### src/rtl/calc_pkg.sv
// Shared calculator definitions: key tokens, radix and operand-builder states.
// Pure declarations, no timing; no flow control.
package calc_pkg;

    localparam int TOKEN_W = 4;
    localparam int RADIX   = 10;

    localparam logic [TOKEN_W-1:0] TOK_ADD = 4'hA;
    localparam logic [TOKEN_W-1:0] TOK_SUB = 4'hB;
    localparam logic [TOKEN_W-1:0] TOK_MUL = 4'hC;
    localparam logic [TOKEN_W-1:0] TOK_DIV = 4'hD;
    localparam logic [TOKEN_W-1:0] TOK_EQ  = 4'hE;
    localparam logic [TOKEN_W-1:0] TOK_CLR = 4'hF;

    typedef enum logic [1:0] {
        IDLE,
        BUILD,
        EMIT
    } state_t;

    function automatic logic is_digit(input logic [TOKEN_W-1:0] t);
        return t <= 4'd9;
    endfunction

endpackage

### src/rtl/number_accumulator_if.sv
// Token in / operand record out bundle between keypad decoder and stack stage.
// No logic; master drives tokens and takes records, slave is the accumulator.
interface number_accumulator_if #(
    parameter int WIDTH = 32
);
    logic                         tok_valid;
    logic [calc_pkg::TOKEN_W-1:0] tok;
    logic                         tok_ready;
    logic                         num_valid;
    logic                         num_ready;
    logic [WIDTH-1:0]             number;
    logic [calc_pkg::TOKEN_W-1:0] op;
    logic                         num_present;
    logic                         overflow;

    modport master (
        output tok_valid, tok, num_ready,
        input  tok_ready, num_valid, number, op, num_present, overflow
    );

    modport slave (
        input  tok_valid, tok, num_ready,
        output tok_ready, num_valid, number, op, num_present, overflow
    );
endinterface

### src/rtl/number_acc_mac.sv
// Multiply-accumulate step acc*RADIX+d on the magnitude with signed range check.
// Combinational, zero latency; no flow control.
module number_acc_mac
    import calc_pkg::*;
#(
    parameter int WIDTH = 32
) (
    input  logic [WIDTH-1:0]   acc,
    input  logic [TOKEN_W-1:0] d,
    input  logic               sign,
    output logic [WIDTH-1:0]   next,
    output logic               ovf
);
    localparam int XW = WIDTH + 4;

    logic [XW-1:0] wide;
    logic [XW-1:0] limit;

    // Extra 4 bits hold acc*10 even when acc sits at the negative-range limit.
    assign wide  = XW'(acc) * XW'(RADIX) + XW'(d);
    assign limit = sign ? (XW'(1) << (WIDTH - 1))
                        : ((XW'(1) << (WIDTH - 1)) - XW'(1));
    assign ovf   = wide > limit;
    assign next  = wide[WIDTH-1:0];
endmodule

### src/rtl/number_accumulator.sv
// Builds a signed decimal operand from key tokens, emits {number, op} per operator/clear.
// Token accepted at edge N shows at N+1; record valid from N+1 after an operator.
// tok_ready low while a record waits for num_ready; NUMBER_ACC_NEG_EN enables unary minus.
module number_accumulator
    import calc_pkg::*;
#(
    parameter int WIDTH      = 32,
    parameter int MAX_DIGITS = 9
) (
    input  logic                 clk,
    input  logic                 reset,
    number_accumulator_if.slave  bus
);
    localparam int CNT_W = $clog2(MAX_DIGITS + 1);

    state_t               state;
    logic [WIDTH-1:0]     acc;
    logic [CNT_W-1:0]     cnt;
    logic                 sign;
    logic                 ovf;
    logic                 tok_ready_r;
    logic                 num_valid_r;
    logic [WIDTH-1:0]     number_r;
    logic [TOKEN_W-1:0]   op_r;
    logic                 present_r;
    logic                 overflow_r;

    logic [WIDTH-1:0]     mac_next;
    logic                 mac_ovf;
    logic                 tok_acc;

    number_acc_mac #(.WIDTH(WIDTH)) u_mac (
        .acc  (acc),
        .d    (bus.tok),
        .sign (sign),
        .next (mac_next),
        .ovf  (mac_ovf)
    );

    assign tok_acc = bus.tok_valid && tok_ready_r;

    always_ff @(posedge clk or negedge reset) begin
        if (!reset) begin
            state       <= IDLE;
            acc         <= '0;
            cnt         <= '0;
            sign        <= 1'b0;
            ovf         <= 1'b0;
            tok_ready_r <= 1'b1;
            num_valid_r <= 1'b0;
            number_r    <= '0;
            op_r        <= '0;
            present_r   <= 1'b0;
            overflow_r  <= 1'b0;
        end else begin
            case (state)
                IDLE, BUILD: begin
                    if (tok_acc) begin
                        if (is_digit(bus.tok)) begin
                            // Dropped digits leave acc intact but mark the operand.
                            if (cnt == CNT_W'(MAX_DIGITS) || mac_ovf) begin
                                ovf <= 1'b1;
                            end else begin
                                acc <= mac_next;
                                cnt <= cnt + CNT_W'(1);
                            end
                            state <= BUILD;
`ifdef NUMBER_ACC_NEG_EN
                        end else if (state == IDLE && bus.tok == TOK_SUB) begin
                            sign <= ~sign;
`endif
                        end else begin
                            if (bus.tok == TOK_CLR) begin
                                number_r   <= '0;
                                present_r  <= 1'b0;
                                overflow_r <= 1'b0;
                            end else begin
                                number_r   <= sign ? -acc : acc;
                                present_r  <= (state == BUILD);
                                overflow_r <= ovf;
                            end
                            op_r        <= bus.tok;
                            num_valid_r <= 1'b1;
                            tok_ready_r <= 1'b0;
                            state       <= EMIT;
                        end
                    end
                end
                EMIT: begin
                    if (bus.num_ready) begin
                        state       <= IDLE;
                        acc         <= '0;
                        cnt         <= '0;
                        sign        <= 1'b0;
                        ovf         <= 1'b0;
                        num_valid_r <= 1'b0;
                        tok_ready_r <= 1'b1;
                    end
                end
                default: state <= IDLE;
            endcase
        end
    end

    assign bus.tok_ready   = tok_ready_r;
    assign bus.num_valid   = num_valid_r;
    assign bus.number      = number_r;
    assign bus.op          = op_r;
    assign bus.num_present = present_r;
    assign bus.overflow    = overflow_r;
endmodule
### src/flat_wrapper.sv
// flat-port wrapper written by rule: the top's interface ports become plain ports
module number_accumulator_flat import calc_pkg::*;
#(
    parameter int WIDTH      = 32,
    parameter int MAX_DIGITS = 9
)
  (clk, reset, bus_tok_valid, bus_tok, bus_num_ready, bus_tok_ready, bus_num_valid, bus_number, bus_op, bus_num_present, bus_overflow);
  number_accumulator_if #(.WIDTH(WIDTH)) bus_i ();
  input  logic clk;
  input  logic reset;
  input wire logic [$bits(bus_i.tok_valid)-1:0] bus_tok_valid;
  input wire logic [$bits(bus_i.tok)-1:0] bus_tok;
  input wire logic [$bits(bus_i.num_ready)-1:0] bus_num_ready;
  output wire logic [$bits(bus_i.tok_ready)-1:0] bus_tok_ready;
  output wire logic [$bits(bus_i.num_valid)-1:0] bus_num_valid;
  output wire logic [$bits(bus_i.number)-1:0] bus_number;
  output wire logic [$bits(bus_i.op)-1:0] bus_op;
  output wire logic [$bits(bus_i.num_present)-1:0] bus_num_present;
  output wire logic [$bits(bus_i.overflow)-1:0] bus_overflow;
  assign bus_i.tok_valid = bus_tok_valid;
  assign bus_i.tok = bus_tok;
  assign bus_i.num_ready = bus_num_ready;
  assign bus_tok_ready = bus_i.tok_ready;
  assign bus_num_valid = bus_i.num_valid;
  assign bus_number = bus_i.number;
  assign bus_op = bus_i.op;
  assign bus_num_present = bus_i.num_present;
  assign bus_overflow = bus_i.overflow;
  number_accumulator #(.WIDTH(WIDTH), .MAX_DIGITS(MAX_DIGITS)) u_core (.clk(clk), .reset(reset), .bus(bus_i));
endmodule
### config.mk
export PLATFORM = ihp-sg13g2
export DESIGN_NAME = number_accumulator_flat
export DESIGN_NICKNAME = d
export VERILOG_FILES = /design/src/rtl/calc_pkg.sv /design/src/rtl/number_accumulator_if.sv /design/src/rtl/number_acc_mac.sv /design/src/rtl/number_accumulator.sv /design/src/flat_wrapper.sv
export SDC_FILE = /design/constraint.sdc
export NUM_CORES = 1
export LEC_CHECK = 0
export BUFFER_PORTS_ARGS = -buffer_cell sg13g2_buf_4
export CELL_PAD_IN_SITES_DETAIL_PLACEMENT = 1
export CELL_PAD_IN_SITES_GLOBAL_PLACEMENT = 2
export CORE_MARGIN = 20
export CORE_UTILIZATION = 30
export DETAILED_ROUTE_END_ITERATION = 16
export PLACE_DENSITY = 0.69
export SYNTH_ARGS = -nofsm -noshare
export SYNTH_HDL_FRONTEND = slang
export SYNTH_SLANG_ARGS = --single-unit
### constraint.sdc
create_clock -name clk -period 2.65 [get_ports clk]
set_input_delay 0 -clock clk [delete_from_list [all_inputs] [get_ports clk]]
set_output_delay 0 -clock clk [all_outputs]
set_load 0.02 [all_outputs]
---- After elaboration in Yosys (flattened, before gate mapping) ----
Index checks and enable logic that the tools add are counted.
operators by class
  order comparisons ....................... 2
  shifts and indexed selects .............. 0
  divide/modulo/power cells ............... 0
  $add $sub $neg .......................... 2
  multiplexer cells ....................... 29
  multipliers ............................. 1
  eq/ne operators ......................... 10
  bitwise logic cells ..................... 1
  reduce and logical (&&, ||, !) cells .... 10
operators by type and width
  kind                   count
  $mux 32                5
  $pmux 32 s2            1
  $add 36x4->36          1
  $gt 36x31->1 const B   1
  $mul 32x3->35 const B  1
  $mux 4                 4
  $mux 1                 11
  $reduce_and 5->1       2
  $eq 4x4->1 const B     2
  $pmux 4 s2             1
  $mux 2                 3
  $ne 2x1->1 const B     3
  $ne 2x2->1 const B     3
  $pmux 1 s2             3
  $add 4x1->4 const B    1
  $le 4x4->1 const B     1
  $pmux 2 s2             1
  $reduce_and 4->1       1
  $reduce_and 3->1       1
  $eq 2x1->1 const B     1
  $eq 2x2->1 const B     1
  $logic_not 2->1        1
  $reduce_and 2->1       1
  $reduce_bool 2->1      1
  other kinds (4)        4
word-level totals
  bits in read-only memories .............. 0
  logic and storage cells ................. 65
  input bits .............................. 8
  bits in latches ......................... 0
  memory bits (writable) .................. 0
  bits in registers ....................... 79
  output and inout bits ................... 40
  memories ................................ 0

---- Longest topological paths before layout ----
Gate-level depths: netlist of the first run.
  word-level depth ........................ 8
  mapped depth ............................ 20
  mapped depth without buffers ............ 13

---- Hierarchy ----
Synthesis of the first run repeated with hierarchy kept, for this count alone.
second synthesis, totals
  cells, all modules ...................... 1205
  area, all modules ....................... 14822.9 µm²
modules (own cells, without submodules)
  module              area each (µm²)  cells an instance  sequential area each (µm²)  times used
  number_acc_mac      8363.7           839                0.0                         1
  number_accumulator  6459.2           366                3870.1                      1

---- Worst setup path before layout of the first run ----
No wires, ideal clock.
  path type ............................... register to register
  start ................................... register u_core.acc[6]
  end ..................................... register u_core.acc[12]
  data required time ...................... 2.528 ns
  setup time .............................. 0.122 ns
  path buffers ............................ 5
  path slack .............................. -0.033 ns
  stages on the path, launching flop included .. 18
  arrival ................................. 2.561 ns
  period minus slack after synthesis ...... 2.683 ns
  path through ............................ dfrbpq_1 > buf_8 > buf_16 > xor2_1 > xor2_1 > inv_1 > xnor2_1 > or4_1 > nor4_2 > nand4_1 > nor4_2 > nand4_1 > buf_4 > nor4_2 > or2_2 > buf_16 > buf_16 > mux2_1
between the ends
  cells in the longest elaborated chain, start to end .. 6
  elaborated cells between the ends (all ways) .. 10
  those cells by class .................... add/sub: 1; mul: 1; order compare: 1; eq/ne: 1; mux: 4; reduce/logical: 2
RTL lines
  what                                                                     RTL line                                            source
  start: declaration                                                       number_accumulator.sv:17                            logic [WIDTH-1:0] acc;
  start signal: assignment                                                 number_accumulator.sv:64                            acc <= mac_next;
  $mul 32x3->35 *                                                          number_acc_mac.sv:20                                assign wide = XW'(acc) * XW'(RADIX) + XW'(d);
  $add 36x4->36 *                                                          number_acc_mac.sv:20
  $gt 36x31->1 / $mux 32 (equally long branches)                           number_acc_mac.sv:23, number_accumulator.sv:61
  $logic_or 1x1->1 / $mux 32 (equally long branches)                       number_accumulator.sv:61, number_accumulator.sv:59
  $ne 2x2->1 (no source line) / $mux 32 (equally long branches)            --
  $reduce_and 5->1 (no source line) / $pmux 32 s2 (equally long branches)  --
Every way passes the cells marked *; elsewhere a longest branch is shown, timed or not. The select of a mux whose other input is x is not followed.
A chain may end at the register's enable or synchronous reset.

---- Final worst setup path of the first run ----
  start ................................... register u_core.acc[3]
  end ..................................... register u_core.acc[21]
The elaborated chain is that of the path after synthesis.

==> results.cfg, run 1 <==
[setup_path]
cp-end-kind = flop
critPathKind = flop to flop
r2r_slack_ns = -0.14
r2r_cells = 22
critPathArrivalTime_ns = 2.98
worstPathRequired_ns = 2.84
crit_fanout = 7
r2r-start = u_core.acc[3]
worstSetupStartpointType = flop
worstReg2RegEnd = u_core.acc[21]

[yosys]
synth_nets = 1136
ys_ff_latch = 79
synth_cell_types = 34
ys.flop_type = dfrbpq_1
syn_avg_cell_area_sq_um = 12.73
seq_area_frac_synth = 0.2695
syn_area_sq_um = 14360
ys_warn_count = 1
synthCells = 1128

[finish]
mostFrequentLayoutCells = buf_1 (228), nand2_1 (162), o21ai_1 (147)
drive_gt1_frac = 0.1494
stdcell_count = 1399
nets = 1408
area_growth_pct = 24.15
final_common_cell = buf_1
antenna_cells = 0
final_util = 0.3788

[floorplanning]
initial_core_util = 0.3051
ios = 48
nWellTaps = 0
die_width_um = 258.8
rows = 57
die_area_sq_um = 66970
die_height_um = 258.8
fp.coreArea_sq_um = 47060

[min_path]
worst_hold_path.endpoint = u_core.state[0]
hold_depth = 4
hold_class = primary input to flop
hp-start = bus_tok[3]

[drt]
vias_per_cell = 6.021
finalWirelength_um = 35940
dr.pass1.iters = 5
wl_per_cell_um = 25.69
drt-initial-drc-count = 370
drtAntennaViolNets = 0
drc = 0
routed-via-count = 8424

[grt]
overflow = 0
track_usage = 0.07132
grt_start_max_net_pins = 17
grt_pass1_wl_um = 56880
grt_pass1_vias = 8964
antenna_found_initial = 0

[timing]
fmax_mhz = 358.7
finalSetupViolCount = 37
fin_tns_setup_ns = -3.415
relSlewSlack = 0.8436
finalClockSkew_ns = 0.004675
final.period_utilization = 1.052
drv_fanout = 1
fin_crit_ns = 2.788
setup_slack_ns = -0.1379
final-hold-violation-count = 0
tightest_slew_ns = 0.3921
maxSlewViolCount = 0
rsz0062_at_grt = true

[job]
cap_viol_max_count = 0

[power]
ir_worst_vdd_v = 0.007018
powerDensity_nw_per_um2 = 516.3
leakagePower_uw = 1.787

[place]
dpl.cell_count = 1307
dpl.hpwl_um = 27830
gp_congestion = 0.4936
io_buffers = 47

[clocking]
cts.sinks = 79
root_buffer = buf_8
cts_made_buffers = 17
cts_buffer_depth = 2
htreeDepth = 4
clk_pin_slew_worst_paths_ns = 0.03
cts_tree = done
clk_latency_ns = 0.30

[outcome]
status = finished, violations left
violations = max-fanout violations, negative setup slack
[worst max-delay path, cell delays in order (launching register included)]
cell	delay, ns
dfrbpq_2	0.20
buf_2	0.09
buf_8	0.07
buf_8	0.07
nand4_1	0.16
buf_1	0.11
nand2_2	0.05
o21ai_1	0.06
buf_2	0.11
a221oi_1	0.15
buf_2	0.14
o21ai_1	0.10
buf_2	0.12
buf_2	0.09
xnor2_1	0.11
nor3_1	0.12
nand4_1	0.20
nor4_2	0.17
or2_2	0.18
buf_8	0.12
buf_2	0.09
nor3_1	0.04
a21o_1	0.12
[repair_timing]
| item | CTS | global route |
|---|---|---|
| hold buffers | 5 | 0 |
| endpoints found under the setup margin | 37 | 37 |
| setup buffers | 44 | 35 |
| gates resized for setup | 27 | 59 |
| endpoints found under the hold margin | 11 | 0 |
| pin swaps | 27 | 41 |
| cloned | 0 | 0 |
[area by class of cell]
type,instances,area [sq um]
multi-input cells,895,9190
fillers,3553,29230
repair buffers,370,3790
clock buffers,17,749.3
clock inverters,1,5.443
inverters,37,201.4
flip-flops and latches,79,3890
[per-layer routing]
metal / routed length, um / share of wire / global-route usage / vias to the layer above
Metal4: 408 / 0.011 / 0 / 0
Metal3: 15800 / 0.44 / 0.1161 / 93
Metal5: 0 / 0 / 0 / -
Metal2: 19730 / 0.55 / 0.1750 / 3872
Metal1: - / - / - / 4459
[where the power goes]
part           internal (uW)  switching [uW]  total (uW)
clock network            905             427        1330
logic                   2460            2830        5280
registers               2260             332        2590
total                   5620            3590        9200
[flip-flops by register name, indices dropped and copies added (netlist names)]
name / flops
u_core.bus.number: 32
u_core.bus.num_present: 1
u_core.bus.tok_ready: 1
u_core.state: 2
u_core.bus.op: 4
u_core.acc: 32
u_core.cnt: 4
u_core.ovf: 1
u_core.bus.num_valid: 1
u_core.bus.overflow: 1
[synthesized netlist by cell type (9+ instances only)]
master | count | area share
xnor2_1 | 64 | 0.065
nand2b_1 | 47 | 0.030
nand3b_1 | 11 | 0.0097
xor2_1 | 30 | 0.030
a221oi_1 | 19 | 0.019
o21ai_1 | 147 | 0.093
buf_8 | 11 | 0.018
mux2_1 | 12 | 0.015
a22oi_1 | 14 | 0.011
buf_2 | 21 | 0.013
nor4_1 | 9 | 0.0068
buf_1 | 71 | 0.036
nand3_1 | 34 | 0.021
inv_1 | 37 | 0.014
and2_1 | 19 | 0.012
or2_1 | 23 | 0.015
buf_4 | 9 | 0.0091
or3_1 | 13 | 0.011
nor2b_1 | 17 | 0.011
and3_1 | 9 | 0.0080
nand2_1 | 167 | 0.084
a21oi_1 | 60 | 0.038
nor3_1 | 54 | 0.034
nor2_1 | 49 | 0.025
a21o_1 | 58 | 0.051
nand4_1 | 25 | 0.019
dfrbpq_1 | 79 | 0.27
[worst max path at each step]
stage	startpoint	endpoint	slack (ns)
after floorplan	u_core.acc[6]	u_core.acc[12]	0.008
after CTS	u_core.acc[5]	u_core.acc[7]	-0.008
after detailed placement	u_core.acc[6]	u_core.acc[21]	-0.34
final	u_core.acc[3]	u_core.acc[21]	-0.14
after global placement	u_core.acc[6]	u_core.acc[21]	-0.25
after global routing	u_core.acc[3]	u_core.acc[14]	-0.29
[stage by stage]
stage / instance area (sq um) / hold WS (ns) / setup WS (ns) / power [uW]
2_1_floorplan: 14360 / 0.08096 / 0.007673 / 5923
3_3_place_gp: 15900 / 0.1814 / -0.2452 / 7422
3_5_place_dp: 15900 / 0.1929 / -0.3364 / 7479
4_1_cts: 17210 / 0.006772 / -0.007549 / 9008
5_1_grt: 17830 / 0.03689 / -0.2943 / 9886
6_report: 17830 / 0.01895 / -0.1379 / 9203
[kinds of logic after synthesis]
logic type / Yosys count / share of synthesized area
AND/OR/NAND/NOR: 491 / 0.3023
AO/OA/AOI/OAI: 298 / 0.2119
buffers and inverters: 154 / 0.1061
XOR/XNOR: 94 / 0.09502
flip-flops: 79 / 0.2695
multiplexers: 12 / 0.01516
Power figures use the tool's default switching activity.
==> inputs of run 2 (changes only) <==
--- a/config.mk
+++ b/config.mk
@@ -14,4 +14,5 @@
 export PLACE_DENSITY = 0.69
 export SYNTH_ARGS = -nofsm -noshare
 export SYNTH_HDL_FRONTEND = slang
+export SYNTH_HIERARCHICAL = 1
 export SYNTH_SLANG_ARGS = --single-unit
==> run 2 against run 1 <==
Net effect: the flow still finishes with violations (max-fanout violations, negative setup slack); via count rose by 15%; synthesized cell count rose by 6.8%; global-route usage rose by 0.81 points; final cell count rose by 21%; combinational power rose by 54%; first-iteration DRC count rose by 23%; total power rose by 34%; die area rose by 2.7%; fmax fell by 11%; clock power rose by 8%; non-clock buffer count rose by 204; routed wire length rose by 17%.
==> results.cfg, run 2 <==
[outcome]
status = finished, violations left
violations = max-fanout violations, negative setup slack

[finish]
num-fill-cells = 3782
final_common_cell = buf_1
mostFrequentLayoutCells = buf_1 (438), o21ai_1 (185), nand2_1 (145)
nets = 1687
drive_gt1_frac = 0.1206
antenna_cells = 0
area_growth_pct = 34.05

[timing]
maxSlewViolCount = 0
rsz0062_at_grt = true
fmax_mhz = 317.8
holdWs_ns = 0.05615
final.period_utilization = 1.187
setup_slack_ns = -0.4968
relSlewSlack = 0.8344
tightest_slew_ns = 0.4151
finalClockSkew_ns = 0.01723
final-hold-violation-count = 0
fin_tns_setup_ns = -17.12
drv_fanout = 1
finalSetupViolCount = 37
fin_crit_ns = 3.147

[yosys]
ys_ff_latch = 79
ys_warn_count = 5
synth_area_leaders = dfrbpq_1 (26%), o21ai_1 (11%), nand2_1 (7.2%)
synth_cell_types = 36
synth.most_common_cell = o21ai_1
yosys-top-cells-count = o21ai_1 (185), nand2_1 (148), dfrbpq_1 (79)
yosysTopAreaCell = dfrbpq_1
synth_nets = 1213
yosys.area.top_type_share = 0.2611
ys.flop_type = dfrbpq_1
syn_area_sq_um = 14820
synthCells = 1205
syn_avg_cell_area_sq_um = 12.30
seq_area_frac_synth = 0.2611

[floorplanning]
die_width_um = 262.3
die_height_um = 262.3
die_area_sq_um = 68800
rows = 58
fp.coreArea_sq_um = 48620
ios = 48
initial_core_util = 0.3049
nWellTaps = 0

[drt]
dr.pass1.iters = 4
finalWirelength_um = 42140
wl_per_cell_um = 24.90
drt-initial-drc-count = 454
drtAntennaViolNets = 0
vias_per_cell = 5.746
drc = 0
routed-via-count = 9723

[grt]
grt_start_max_net_pins = 17
antenna_found_initial = 0
grt_pass1_wl_um = 65870
track_usage = 0.07943
grt_pass1_vias = 10120
overflow = 0

[setup_path]
crit_chain = buf_8, nand2b_1, a21o_1, a221oi_1, buf_1, a21oi_2, a221oi_1, buf_2, or3_1, nand2_2, a221oi_1, o21ai_1, a221oi_1, a21o_1, xnor2_1, nand4_1, or2_1, a21o_1, a221oi_1, buf_2, buf_1, o21ai_1
critPathArrivalTime_ns = 3.32
cp-end-kind = flop
worstReg2RegEnd = u_core/acc[4]
path_common_cell = a221oi_1
critPathMaxStageDelay_ns = 0.22
r2r_slack_ns = -0.50
crit_slowest_cell = dfrbpq_2
r2r-start = u_core/acc[8]
worstSetupStartpointType = flop
r2r_cells = 22
critPathKind = flop to flop
crit_fanout = 6
worstPathRequired_ns = 2.82

[clocking]
root_buffer = buf_8
cts_tree = done
cts.sinks = 79
clk_pin_slew_worst_paths_ns = 0.03
cts_buffer_depth = 2
cts_made_buffers = 17
htreeDepth = 4
clk_latency_ns = 0.30

[min_path]
hold_depth = 4
hold_class = primary input to flop
hp-start = bus_tok_valid
worst_hold_path.endpoint = u_core/ovf

[place]
dpl.hpwl_um = 33070
io_buffers = 47
gp_congestion = 0.4692

[job]
cap_viol_max_count = 0

[power]
pwr-share-seq = 0.224
powerDensity_nw_per_um2 = 620.6
ir_worst_vdd_v = 0.008900
internal_power_uw = 7226
clock_power_share = 0.117
p_sw_uw = 5104
pwr-share-comb = 0.659
p_sw_frac = 0.4139
leakagePower_uw = 1.726
## run 2: cell count changes after synthesis, moves of 7 or more
cell,previous run,this run
a21o_1,58,36
a21oi_1,60,51
and2_1,19,28
buf_1,71,62
buf_2,21,34
inv_1,37,70
nand2_1,167,148
nand2b_1,47,54
nand4_1,25,51
nor2_1,49,66
nor2b_1,17,33
nor3_1,54,28
o21ai_1,147,185
xor2_1,30,37
## run 2: timing repair
item / 4_1_cts / 5_1_grt
setup buffers: 52 / 27
cloned: 0 / 0
hold buffers: 3 / 0
gates resized for setup: 44 / 21
pin swaps: 38 / 36
setup endpoints to repair: 37 / 37
hold endpoints to repair: 4 / 0
## run 2: stage by stage
step	total power, uW	worst slack [ns]	utilization	std cells	cell area, sq um
4_1_cts	12150	-0.4705	0.4041	1677	19650
5_1_grt	13310	-0.8103	0.4087	1692	19870
6_report	12330	-0.4968	0.4087	1692	19870
2_1_floorplan	7280	-0.2898	-	1205	14880
3_3_place_gp	10060	-0.4656	0.3730	1590	18130
3_5_place_dp	10200	-0.5448	0.3732	1591	18140
## run 2: cells by family (layout without fill, tap and decap cells)
| group | after synthesis | in the layout | share of synthesized area |
|---|---|---|---|
| muxes | 10 | 10 | 0.01224 |
| DFF | 79 | 79 | 0.2611 |
| buffers and inverters | 189 | 676 | 0.1103 |
| other | 1 | 1 | 0.0004896 |
| xor gates and xnor gates | 98 | 98 | 0.09597 |
| and+or+nand+nor | 515 | 515 | 0.3092 |
| AOI/OAI and AO/OA | 313 | 313 | 0.2107 |
## run 2: metal layers
metal / vias to the layer above / track usage / routed length, um
Metal5: - / 0 / 0
Metal4: 0 / 0.001698 / 934
Metal3: 130 / 0.1132 / 16680
Metal2: 4473 / 0.2140 / 24520
Metal1: 5120 / - / -
## run 2: power by group through the flow
stage	registers [uW]	logic [uW]	clock network [uW]
after floorplan	2740	4540	0
after global routing	2820	8950	1530
after detailed placement	2760	7430	0
final	2770	8120	1440
after CTS	2770	7920	1460
after global placement	2760	7300	0
## run 2: how the worst max path moves through the flow
| stage | startpoint | end | slack (ns) | cells past startpoint |
|---|---|---|---|---|
| 2_1_floorplan | u_core/acc[0] | u_core/cnt[0] | -0.29 | 22 |
| 3_3_place_gp | u_core/acc[8] | u_core/acc[29] | -0.47 | 23 |
| 3_5_place_dp | u_core/acc[6] | u_core/acc[29] | -0.54 | 23 |
| 4_1_cts | u_core/acc[6] | u_core/acc[11] | -0.47 | 22 |
| 5_1_grt | u_core/acc[6] | u_core/acc[11] | -0.81 | 23 |
| 6_report | u_core/acc[8] | u_core/acc[4] | -0.50 | 22 |
## run 2: worst max-delay path: cells and delay by family (launching register included)
| family | cells | cell delay, ns |
|---|---|---|
| compound gates | 11 | 1.47 |
| simple gates | 5 | 0.59 |
| buf+inv | 5 | 0.62 |
| flops | 1 | 0.22 |
| xor+xnor | 1 | 0.09 |
## run 2: cell type report
cell class                      instances  area [sq um]  area share
Clock buffer                           31         851.0     0.04282
Clock inverter                          1         5.443   0.0002739
Inverter                               70         381.0     0.01917
Multi-Input combinational cell        936          9446      0.4753
Sequential cell                        79          3892      0.1959
Tie cell                                1         7.258   0.0003652
Timing Repair Buffer                  574          5289      0.2662
